$ cat src/rtl/bottling_pkg.sv
// Shared types for the pill-bottling controller: mode states and error causes.
package bottling_pkg;

  typedef enum logic [2:0] {
    ST_SETTING = 3'd0,
    ST_WORKING = 3'd1,
    ST_PAUSE   = 3'd2,
    ST_ERROR   = 3'd3,
    ST_FINAL   = 3'd4
  } state_t;

  typedef enum logic [2:0] {
    ERR_NONE     = 3'd0,
    ERR_CFG      = 3'd1,
    ERR_EXT      = 3'd2,
    ERR_TIMEOUT  = 3'd3,
    ERR_SPURIOUS = 3'd4
  } err_code_t;

endpackage

$ cat src/rtl/bottling_controller_watchdog_timer.sv
// No-pill watchdog: counts run cycles, flags the cycle the count sits at TIMEOUT_CYCLES-1.
module watchdog_timer #(
  parameter int TIMEOUT_CYCLES = 1000,
  parameter int TIMEOUT_W      = $clog2(TIMEOUT_CYCLES + 1)
) (
  input  logic clock,
  input  logic reset,
  input  logic run,
  input  logic clear,
  output logic expired
);

  localparam logic [TIMEOUT_W-1:0] LAST = TIMEOUT_W'(TIMEOUT_CYCLES - 1);

  logic [TIMEOUT_W-1:0] count;

  // Count run cycles; clear wins, and the count parks at LAST so it can never wrap.
  always_ff @(posedge clock) begin
    // NOTE: sequential state uses non-blocking assignments so every register
    // samples the pre-edge values, independent of block ordering.
    if (reset) begin
      count <= '0;
    end else if (clear) begin
      count <= '0;
    end else if (run && (count != LAST)) begin
      count <= count + TIMEOUT_W'(1);
    end
  end

  assign expired = run && (count == LAST);

endmodule

$ cat src/rtl/bottling_controller.sv
// Pill-bottling mode controller: setting/working/pause/error/final flow with
// internal pill and bottle counting, no-pill watchdog and error-cause reporting.
module bottling_controller
  import bottling_pkg::*;
#(
  parameter int PILL_W         = 6,
  parameter int BOTTLE_W       = 8,
  parameter int TIMEOUT_CYCLES = 1000,
  parameter int TIMEOUT_W      = $clog2(TIMEOUT_CYCLES + 1)
) (
  input  logic                clock,
  input  logic                reset,
  input  logic                switch_pulse,
  input  logic                pill_pulse,
  input  logic                error_in,
  input  logic [PILL_W-1:0]   pills_per_bottle,
  input  logic [BOTTLE_W-1:0] bottle_target,
  output state_t              state,
  output logic [PILL_W-1:0]   pill_count,
  output logic [BOTTLE_W-1:0] bottle_count,
  output logic                bottle_done,
  output logic                motor_enable,
  output err_code_t           err_code
);

  logic [PILL_W-1:0]   ppb_q,  ppb_n;
  logic [BOTTLE_W-1:0] tgt_q,  tgt_n;
  logic [PILL_W-1:0]   pill_n;
  logic [BOTTLE_W-1:0] bottle_n, bottle_inc;
  state_t              state_n;
  err_code_t           err_n;
  logic                done_n;
  logic                wd_run, wd_clear, wd_expired;

  // Watchdog only advances in working; any pill or any other state restarts it from 0.
  assign wd_run   = (state == ST_WORKING);
  assign wd_clear = (state != ST_WORKING) || pill_pulse;

  watchdog_timer #(
    .TIMEOUT_CYCLES (TIMEOUT_CYCLES),
    .TIMEOUT_W      (TIMEOUT_W)
  ) u_watchdog (
    .clock   (clock),
    .reset   (reset),
    .run     (wd_run),
    .clear   (wd_clear),
    .expired (wd_expired)
  );

  assign bottle_inc   = bottle_count + BOTTLE_W'(1);
  assign motor_enable = (state == ST_WORKING);

  // Next-state, counter and error-code decisions for the current mode.
  always_comb begin
    // NOTE: every output of this block gets a default first, so no path can
    // leave a variable unassigned and infer a latch.
    state_n  = state;
    pill_n   = pill_count;
    bottle_n = bottle_count;
    done_n   = 1'b0;
    err_n    = err_code;
    ppb_n    = ppb_q;
    tgt_n    = tgt_q;

    case (state)
      ST_SETTING: begin
        if (switch_pulse) begin
          if ((pills_per_bottle == '0) || (bottle_target == '0)) begin
            state_n = ST_ERROR;
            err_n   = ERR_CFG;
          end else begin
            ppb_n    = pills_per_bottle;
            tgt_n    = bottle_target;
            pill_n   = '0;
            bottle_n = '0;
            err_n    = ERR_NONE;
            state_n  = ST_WORKING;
          end
        end
      end

      ST_WORKING: begin
        if (error_in) begin
          state_n = ST_ERROR;
          err_n   = ERR_EXT;
        end else if (wd_expired && !pill_pulse) begin
          state_n = ST_ERROR;
          err_n   = ERR_TIMEOUT;
        end else begin
          if (pill_pulse) begin
            if (pill_count == ppb_q - PILL_W'(1)) begin
              pill_n   = '0;
              bottle_n = bottle_inc;
              done_n   = 1'b1;
              if (bottle_inc == tgt_q) begin
                state_n = ST_FINAL;
              end
            end else begin
              pill_n = pill_count + PILL_W'(1);
            end
          end
          // Completion outranks a pause request arriving in the same cycle.
          if (switch_pulse && (state_n == ST_WORKING)) begin
            state_n = ST_PAUSE;
          end
        end
      end

      ST_PAUSE: begin
        if (error_in) begin
          state_n = ST_ERROR;
          err_n   = ERR_EXT;
        end else if (pill_pulse) begin
          state_n = ST_ERROR;
          err_n   = ERR_SPURIOUS;
        end else if (switch_pulse) begin
          state_n = ST_WORKING;
        end
      end

      ST_ERROR, ST_FINAL: begin
        if (switch_pulse) begin
          state_n = ST_SETTING;
        end
      end

      default: state_n = ST_SETTING;
    endcase
  end

  // Register state, counters, latched targets and the bottle_done pulse.
  always_ff @(posedge clock) begin
    if (reset) begin
      state        <= ST_SETTING;
      pill_count   <= '0;
      bottle_count <= '0;
      bottle_done  <= 1'b0;
      err_code     <= ERR_NONE;
      ppb_q        <= '0;
      tgt_q        <= '0;
    end else begin
      state        <= state_n;
      pill_count   <= pill_n;
      bottle_count <= bottle_n;
      bottle_done  <= done_n;
      err_code     <= err_n;
      ppb_q        <= ppb_n;
      tgt_q        <= tgt_n;
    end
  end

endmodule

$ cat config.mk
export PLATFORM = ihp-sg13g2
export DESIGN_NAME = bottling_controller
export DESIGN_NICKNAME = d
export VERILOG_FILES = /design/src/rtl/bottling_pkg.sv /design/src/rtl/bottling_controller_watchdog_timer.sv /design/src/rtl/bottling_controller.sv
export SDC_FILE = /design/constraint.sdc
export NUM_CORES = 1
export LEC_CHECK = 0
export BUFFER_PORTS_ARGS = -buffer_cell sg13g2_buf_2
export CAP_MARGIN = 15
export CORE_UTILIZATION = 51
export DETAILED_ROUTE_END_ITERATION = 10
export PLACE_DENSITY = 0.79
export SYNTH_ARGS = -nofsm -noshare
export SYNTH_HDL_FRONTEND = slang
export SYNTH_SLANG_ARGS = --single-unit
$ cat constraint.sdc
create_clock -name clock -period 2.5 [get_ports clock]
set_input_delay 0 -clock clock [delete_from_list [all_inputs] [get_ports clock]]
set_output_delay 0 -clock clock [all_outputs]
set_load 0.01 [all_outputs]
==> results of run 1 <==
[layout make-up]
type | count | area, µm² | share of cell area, %
clock buffer | 9 | 131 | 2.23
inverter | 12 | 67.1 | 1.15
clock inverter | 3 | 16.3 | 0.279
tie | 45 | 327 | 5.58
sequential | 45 | 2200 | 37.7
multi-input combinational | 247 | 2430 | 41.6
timing repair buffer | 65 | 671 | 11.5
[report_power, final]
part           switching (W)  internal, W
clock network       0.000151     0.000136
logic               0.000283     0.000198
registers          0.0000553      0.00108
total               0.000489      0.00142
[cells by family (layout without fill, tap and decap cells)]
group	count (synthesis)	count (layout)	synth area share, %
muxes	2	2	0.756
buffers and inverters	22	89	3.21
DFF	45	45	45.9
and+or+nand+nor	160	160	29.2
xor gates and xnor gates	27	27	8.17
other	1	45	0.151
AOI/OAI and AO/OA	58	58	12.6
[worst paths after layout]
kind	from	to	slack, ps	cells past startpoint
max	ppb_q[0]	bottle_count[3]	900	7
min	switch_pulse	state[2]	50	4
max reg2reg	ppb_q[0]	bottle_count[3]	900	7
min reg2reg	u_watchdog.count[1]	u_watchdog.count[1]	300	2
[through the flow]
step | power [W] | hold WS [ps] | instance area (µm²) | setup slack, ps
floorplan | 0.00148 | 106 | 5120 | 1170
global placement | 0.00160 | 179 | 5470 | 1000
detailed placement | 0.00161 | 182 | 5470 | 951
CTS | 0.00191 | 27.8 | 5850 | 926
global route | 0.00201 | 33.7 | 5850 | 801
finish | 0.00191 | 50.3 | 5850 | 896
[critical path, cell delays in order, from the launching register on]
cell and delay (ps):
dfrbpq_1 230, nor4_2 210, xnor2_1 130, a221oi_1 120, nor3_2 230, nand3_1 340
a21oi_1 140, a21o_1 90
[flip-flops by register name, summed over array words and instances (netlist names)]
register,flops
bottle_count,8
u_watchdog.count,10
ppb_q,6
tgt_q,8
err_code,3
state,3
bottle_done,1
pill_count,6
[timing repair]
action,in CTS,in global routing
endpoints found under the setup margin,0,0
hold buffers,14,0
hold endpoints to repair,14,0
[cells in the final DEF, fill, tap and decap left out, drive strengths merged]
cell type and count:
and4 4, nand2 53, and3 7, nand3 8
nor4 8, inv 15, xor2 10, nand4 6
nor2 31, a21oi 28, a22oi 2, nor2b 7
mux2 2, tiehi 45, or2 6, buf 60
nand3b 2, a21o 10, dlygate4sd3 14, o21ai 11
nand2b 9, a221oi 7, dfrbpq 45, and2 7
xnor2 17, nor3 12
[layer usage]
layer	up-vias	track usage (%)
Metal1	1295	-
Metal4	3	0
Metal2	1076	20.9
Metal3	79	9.74
Metal5	-	0
==> results.yml, run 1 <==
floorplanning:
  die_area_um2: 17400
  die_w_um: 132
  core_um2: 9120
  die_y_um: 132
  fp-row-count: 25
  initial_core_util_pct: 52.6
  tap_cells: 0
  ios: 41
drt:
  avgViaCountPerCell: 5.76
  route.metal4.wl_um: 342
  wire_per_inst_um: 21.1
  num_vias: 2453
  highest_layer: "Metal5"
  wl_metal3_mm: 3.41
  drc: 0
  drt-initial-drc-count: 132
  wl_mm: 8.99
  drtPass1Iterations: 4
  metal2_length_mm: 5.18
  ant_nets: 0
synthesis:
  synth_ff_type: "dfrbpq_1"
  synth.distinct_cells: 31
  syn_inst: 315
  synth_top_area_share_pct: 45.9
  yosysWarnings: 1
  yosysSeqAreaShare_pct: 45.9
  syn-cell-area_um2: 4800
  synth_commonest_cells: "nand2_1 (52), dfrbpq_1 (45), nor2_1 (31), a21oi_1 (28), xnor2_1 (17)"
  yosysMostFrequentCell: "nand2_1"
  ys_seq_elements: 45
  synth_top_area_cell: "dfrbpq_1"
  synth_area_leaders: "dfrbpq_1 (46%), nand2_1 (7.9%), a21oi_1 (5.3%), xnor2_1 (5.1%), nor2_1 (4.7%)"
  syn_area_per_cell_um2: 15.2
sta:
  relSlewSlack_pct: 80.1
  period_share_pct: 64.2
  rsz0062_at_grt: "no"
  slew_violations: 0
  fmax_mhz: 623
  worstMarginPinSlew_ps: 499
  skew_ps: 3.00
  setup_violations: 0
  drv_fanout: 0
  final_hold_viol_count: 0
  final.setup.tns_ps: 0
  min_period_ps: 1600
pwr:
  total_leakage_power_nw: 231
  power_density_nw_per_um2: 326
  irDropWorstVdd_v: 0.00517
final_layout:
  final_nets: 444
  antenna_cells: 0
  area_delta_synth_final_pct: 21.9
  final_util_pct: 64.2
  fillers: 471
  fin_cells: 426
  drive_gt1_share_pct: 12.4
outcome:
  outcome: "completed"
global_route:
  antenna_found_initial: 0
  grt_overflow: 0
  grt_usage_pct: 7.29
  grt_max_degree: 9
  grt_pass1_vias: 2416
  grt_pass1_wl_mm: 14.5
clock_network:
  postCtsSetupBuffers: 0
  clock_sinks: 45
  clock_path_buffers: 2
  cts.htree.levels: 3
  numCtsBuffers: 9
  cts_tree: "done"
  clock_latency_ps: 220
  root_buffer: "buf_4"
  path_clk_slew_ps: 40
  cts_resized: 0
job:
  drv_cap: 0
placement:
  io_buffers: 40
  place.gp.congestion: 0.467
  dp_cells: 400
  dp_hpwl_mm: 6.89
worst_setup_path:
  end_kind: "register"
  path_class: "register to register"
  worst_setup_path_start_kind: "register"
  critPathMaxFanout: 7
  arrival_ps: 1710
  crit_required_ps: 2610
min_path:
  hold_path.class: "primary input to register"
Power figures use the tool's default switching activity.
==> run 2, diff against run 1 <==
==> constraint.sdc (replaced) <==
create_clock -name clock -period 1.6 [get_ports clock]
set_input_delay 0 -clock clock [delete_from_list [all_inputs] [get_ports clock]]
set_output_delay 0 -clock clock [all_outputs]
set_load 0.01 [all_outputs]
==> run 2 against run 1 <==
  * Sequential share of layout area fell by 0.62 points
  * Critical path type unchanged
  * Clock skew up 2.4 ps
  * Critical path depth up 1
  * Clock power increased by 61%
  * Combinational power increased by 64%
  * Sequential cell count unchanged
  * Fmax rose by 8.7%
  * Cell area is 1.7% higher
  * Critical endpoint is now bottle_count[7]
==> results.yml, run 2 (synthesized netlist as in run 1, its figures left out) <==
outcome:
  outcome: "completed"
drt:
  wire_per_inst_um: 21.3
  drc: 0
  num_vias: 2543
  wl_mm: 9.28
  avgViaCountPerCell: 5.85
  drt-initial-drc-count: 149
  drtPass1Iterations: 4
  ant_nets: 0
global_route:
  grt_max_degree: 9
  grt_usage_pct: 7.62
  grt_pass1_wl_mm: 15.0
  grt_pass1_vias: 2466
  grt_overflow: 0
  antenna_found_initial: 0
floorplanning:
  die_y_um: 132
  core_um2: 9120
  die_w_um: 132
  tap_cells: 0
  die_area_um2: 17400
  fp-row-count: 25
  ios: 41
  initial_core_util_pct: 52.6
worst_setup_path:
  path_class: "register to register"
  crit_required_ps: 1710
  critPathMaxFanout: 7
  end_kind: "register"
  arrival_ps: 1590
  worst_setup_path_start_kind: "register"
placement:
  dpl_cell_area_um2: 5530
  place.gp.congestion: 0.452
  io_buffers: 40
  dp_hpwl_mm: 6.97
final_layout:
  top_regs: "u_watchdog.count (10), bottle_count (8), tgt_q (8)"
  layout_commonest_cell: "nand2_1"
  multiInputGateArea_um2: 2430
  drive_gt1_share_pct: 12.6
  ff_latch_area_um2: 2200
  final_nets: 453
  antenna_cells: 0
  fillers: 481
  largest_reg_flops: 10
  mostFrequentLayoutCells: "nand2_1 (52), dfrbpq_1 (45), tiehi (45)"
  final_area_um2: 5950
  regMostFlops: "u_watchdog.count"
  area_delta_synth_final_pct: 23.9
pwr:
  sw_frac_of_total_pct: 25.8
  clkPwrFrac_pct: 15.2
  total_leakage_power_nw: 223
  pwr-share-seq_pct: 58.6
  p_int_w: 0.00224
  p_comb_share_pct: 26.2
  irDropWorstVdd_v: 0.00637
  power_density_nw_per_um2: 508
  power.total_w: 0.00302
  p_switching_w: 0.000782
clock_network:
  cts_resized: 0
  cts_tree: "done"
  clock_path_buffers: 2
  clock_sinks: 45
  root_buffer: "buf_4"
  cts.htree.levels: 3
  path_clk_slew_ps: 50
  clock_latency_ps: 230
  numCtsBuffers: 9
sta:
  setup_violations: 0
  rsz0062_at_grt: "no"
  min_period_ps: 1480
  period_share_pct: 92.2
  final.setup.tns_ps: 0
  final_hold_viol_count: 0
  relSlewSlack_pct: 84.2
  skew_ps: 5.39
  drv_fanout: 0
  slew_violations: 0
  worstMarginPinSlew_ps: 396
  fmax_mhz: 678
min_path:
  hold_path.class: "primary input to register"
job:
  drv_cap: 0
-- run 2: final cells by class --
type	count	area share [%]
Sequential cell	45	37.1
Timing Repair Buffer	74	12.9
Tie cell	45	5.49
Clock inverter	3	0.275
Inverter	12	1.13
Clock buffer	9	2.20
Multi-Input combinational cell	247	40.9
-- run 2: timing repair --
| action | CTS | global route |
|---|---|---|
| endpoints found under the setup margin | 0 | 12 |
| hold endpoints to repair | 18 | 0 |
| setup buffers | 0 | 3 |
| hold buffers | 15 | 0 |
-- run 2: worst paths after layout --
check	depth (start not counted)	endpoint	startpoint	slack [ps]
setup / recovery	8	bottle_count[7]	ppb_q[1]	120
hold / removal	4	state[0]	switch_pulse	40
setup reg to reg	8	bottle_count[7]	ppb_q[1]	120
hold reg to reg	2	err_code[0]	err_code[0]	300
-- run 2: power groups by stage --
stage                     sequential (W)  combinational [W]  clock [W]
after CTS                        0.00177           0.000785   0.000474
after floorplan                  0.00177           0.000535          0
final                            0.00177           0.000791   0.000461
after global routing             0.00179           0.000885   0.000519
after detailed placement         0.00179           0.000758          0
after global placement           0.00179           0.000748          0
-- run 2: routing by layer --
layer / wire length, µm / vias up / track usage (%)
Metal3: 3480 / 80 / 10.1
Metal1: - / 1312 / -
Metal2: 5380 / 1151 / 21.6
Metal4: 423 / 0 / 0.271
Metal5: 0 / - / 0
-- run 2: critical path: stages (launching register included) --
cell      delay, ps
dfrbpq_1        240
nor4_2          200
xnor2_1         130
a221oi_1        110
nor3_2          210
nand3_1         120
buf_1           160
a21oi_1          90
a21o_1           80
-- run 2: metrics by stage --
step	utilization [%]	hold WS, ps	cells	worst slack (ps)
after floorplan	-	106	359	268
final	65.2	41.3	435	125
after detailed placement	60.6	183	405	149
after global placement	60.6	178	405	178
after CTS	64.9	18.0	432	112
after global routing	65.2	26.4	435	3.29
==> run 3, diff against run 2 <==
--- a/config.mk
+++ b/config.mk
@@ -5,11 +5,11 @@
 export SDC_FILE = /design/constraint.sdc
 export NUM_CORES = 1
 export LEC_CHECK = 0
-export BUFFER_PORTS_ARGS = -buffer_cell sg13g2_buf_2
 export CAP_MARGIN = 15
 export CORE_UTILIZATION = 51
 export DETAILED_ROUTE_END_ITERATION = 10
-export PLACE_DENSITY = 0.79
+export DONT_BUFFER_PORTS = 1
+export PLACE_DENSITY = 0.74
 export SYNTH_ARGS = -nofsm -noshare
 export SYNTH_HDL_FRONTEND = slang
 export SYNTH_SLANG_ARGS = --single-unit
==> constraint.sdc (replaced) <==
create_clock -name clock -period 1.6 [get_ports clock]
set_input_delay 0.16 -clock clock [delete_from_list [all_inputs] [get_ports clock]]
set_output_delay 0.16 -clock clock [all_outputs]
set_load 0.01 [all_outputs]
==> run 3 against run 2 <==
  * Final cell count shrank 11%
  * Register-to-register slack better by 20 ps
  * Critical path depth is 1 lower
  * Global-route usage down 0.48 points
  * Die area did not move
  * Utilization shrank 6.1 points
  * Clock skew rose by 1.2 ps
  * Combinational power shrank 15%
  * Count of clock-buffer cells in the layout unchanged
  * Critical endpoint unchanged
==> results.yml, run 3 (synthesized netlist as in run 1, its figures left out) <==
outcome:
  outcome: "completed"
global_route:
  gr-max-usage-layer: "Metal2"
  metal3_usage_pct: 9.74
  grt_overflow: 0
  grt_use_metal2_pct: 20.0
  grt_pass1_wl_mm: 14.2
  use_metal4_pct: 0.163
  antenna_found_initial: 0
  grt_pass1_vias: 2287
  grt_max_degree: 18
  grt_usage_pct: 7.14
sta:
  worstMarginPinSlew_ps: 326
  period_share_pct: 91.2
  final_hold_viol_count: 0
  slew_violations: 0
  final.setup.tns_ps: 0
  rsz0062_at_grt: "yes"
  setup_violations: 0
  whs_ps: 42.0
  min_period_ps: 1460
  skew_ps: 6.55
  relSlewSlack_pct: 87.0
  fmax_mhz: 685
  drv_fanout: 0
pwr:
  irDropWorstVdd_v: 0.00888
  power_density_nw_per_um2: 542
  total_leakage_power_nw: 249
  power.total_w: 0.00292
floorplanning:
  initial_core_util_pct: 52.6
  die_area_um2: 17400
  core_um2: 9120
  die_w_um: 132
  die_y_um: 132
  tap_cells: 0
  ios: 41
  fp-row-count: 25
worst_setup_path:
  cp.buffers_inverters: 0
  reg2regPathDepth: 7
  worst_setup_path_start_kind: "register"
  critical_path_depth: 7
  crit_chain: "nor4_2 > xnor2_1 > a221oi_1 > nor3_2 > o21ai_1 > and2_1 > a21o_1"
  path_class: "register to register"
  cp_slowest_cell: "dfrbpq_1"
  cpPeakStageDelay_ps: 240
  critPathMaxFanout: 6
  crit_required_ps: 1710
  end_kind: "register"
  arrival_ps: 1570
  path_delay_family: "simple AND/OR/NAND/NOR gates"
clock_network:
  root_buffer: "buf_4"
  clock_latency_ps: 230
  path_clk_slew_ps: 50
  cts.htree.levels: 3
  clock_sinks: 45
  numCtsBuffers: 9
  clock_path_buffers: 2
  cts_tree: "done"
final_layout:
  regMostFlops: "u_watchdog.count"
  drive_gt1_share_pct: 4.68
  largest_reg_flops: 10
  final_area_um2: 5390
  final_nets: 403
  top_regs: "u_watchdog.count (10), bottle_count (8), tgt_q (8)"
  mostFrequentLayoutCells: "nand2_1 (52), tiehi (45), dfrbpq_1 (44)"
  layout_commonest_cell: "nand2_1"
  fillers: 506
  final_util_pct: 59.1
  antenna_cells: 0
  area_delta_synth_final_pct: 12.4
drt:
  drc: 0
  drt-initial-drc-count: 146
  wl_mm: 8.71
  avgViaCountPerCell: 6.07
  wire_per_inst_um: 22.6
  ant_nets: 0
  drtPass1Iterations: 4
  num_vias: 2336
placement:
  io_buffers: 0
  dp_hpwl_mm: 6.85
  place.gp.congestion: 0.486
  dpl_cell_area_um2: 5160
min_path:
  worstHoldPathCells: 2
  hold_path.class: "primary input to register"
job:
  drv_cap: 0
run 3: per-stage QoR:
step                      worst slack, ps  instances
after floorplan                       268        359
after global placement                100        367
after detailed placement             41.4        367
after CTS                            25.4        381
after global routing                -40.9        385
final                                 141        385
run 3: path summary, 6_finish.rpt:
path,to,from,slack [ps]
setup reg to reg,bottle_count[7],ppb_q[0],140
setup / recovery,bottle_count[7],ppb_q[0],140
hold reg to reg,u_watchdog.count[1],u_watchdog.count[1],300
hold / removal,tgt_q[7],bottle_target[7],40
run 3: timing repair:
action,in CTS,in global routing
setup buffers,0,1
hold buffers,2,0
resized for setup,0,3
endpoints found under the hold margin,17,0
endpoints found under the setup margin,0,15
run 3: layout make-up:
| cell class | instances | area [µm²] | share of cell area (%) |
|---|---|---|---|
| timing repair buffer | 24 | 201 | 3.73 |
| tie | 45 | 327 | 6.06 |
| clock inverter | 3 | 16.3 | 0.303 |
| inverter | 12 | 67.1 | 1.24 |
| multi-input combinational | 247 | 2440 | 45.3 |
| sequential | 45 | 2210 | 40.9 |
| clock buffer | 9 | 131 | 2.42 |
run 3: report_power, final:
group	switching [W]	internal, W
clock	0.000252	0.000213
combinational	0.000410	0.000262
sequential	0.0000967	0.00169
run 3: per-layer routing:
layer / vias up / wire length [µm]
Metal1: 1214 / -
Metal3: 64 / 3410
Metal4: 0 / 378
Metal5: - / 0
Metal2: 1058 / 4920
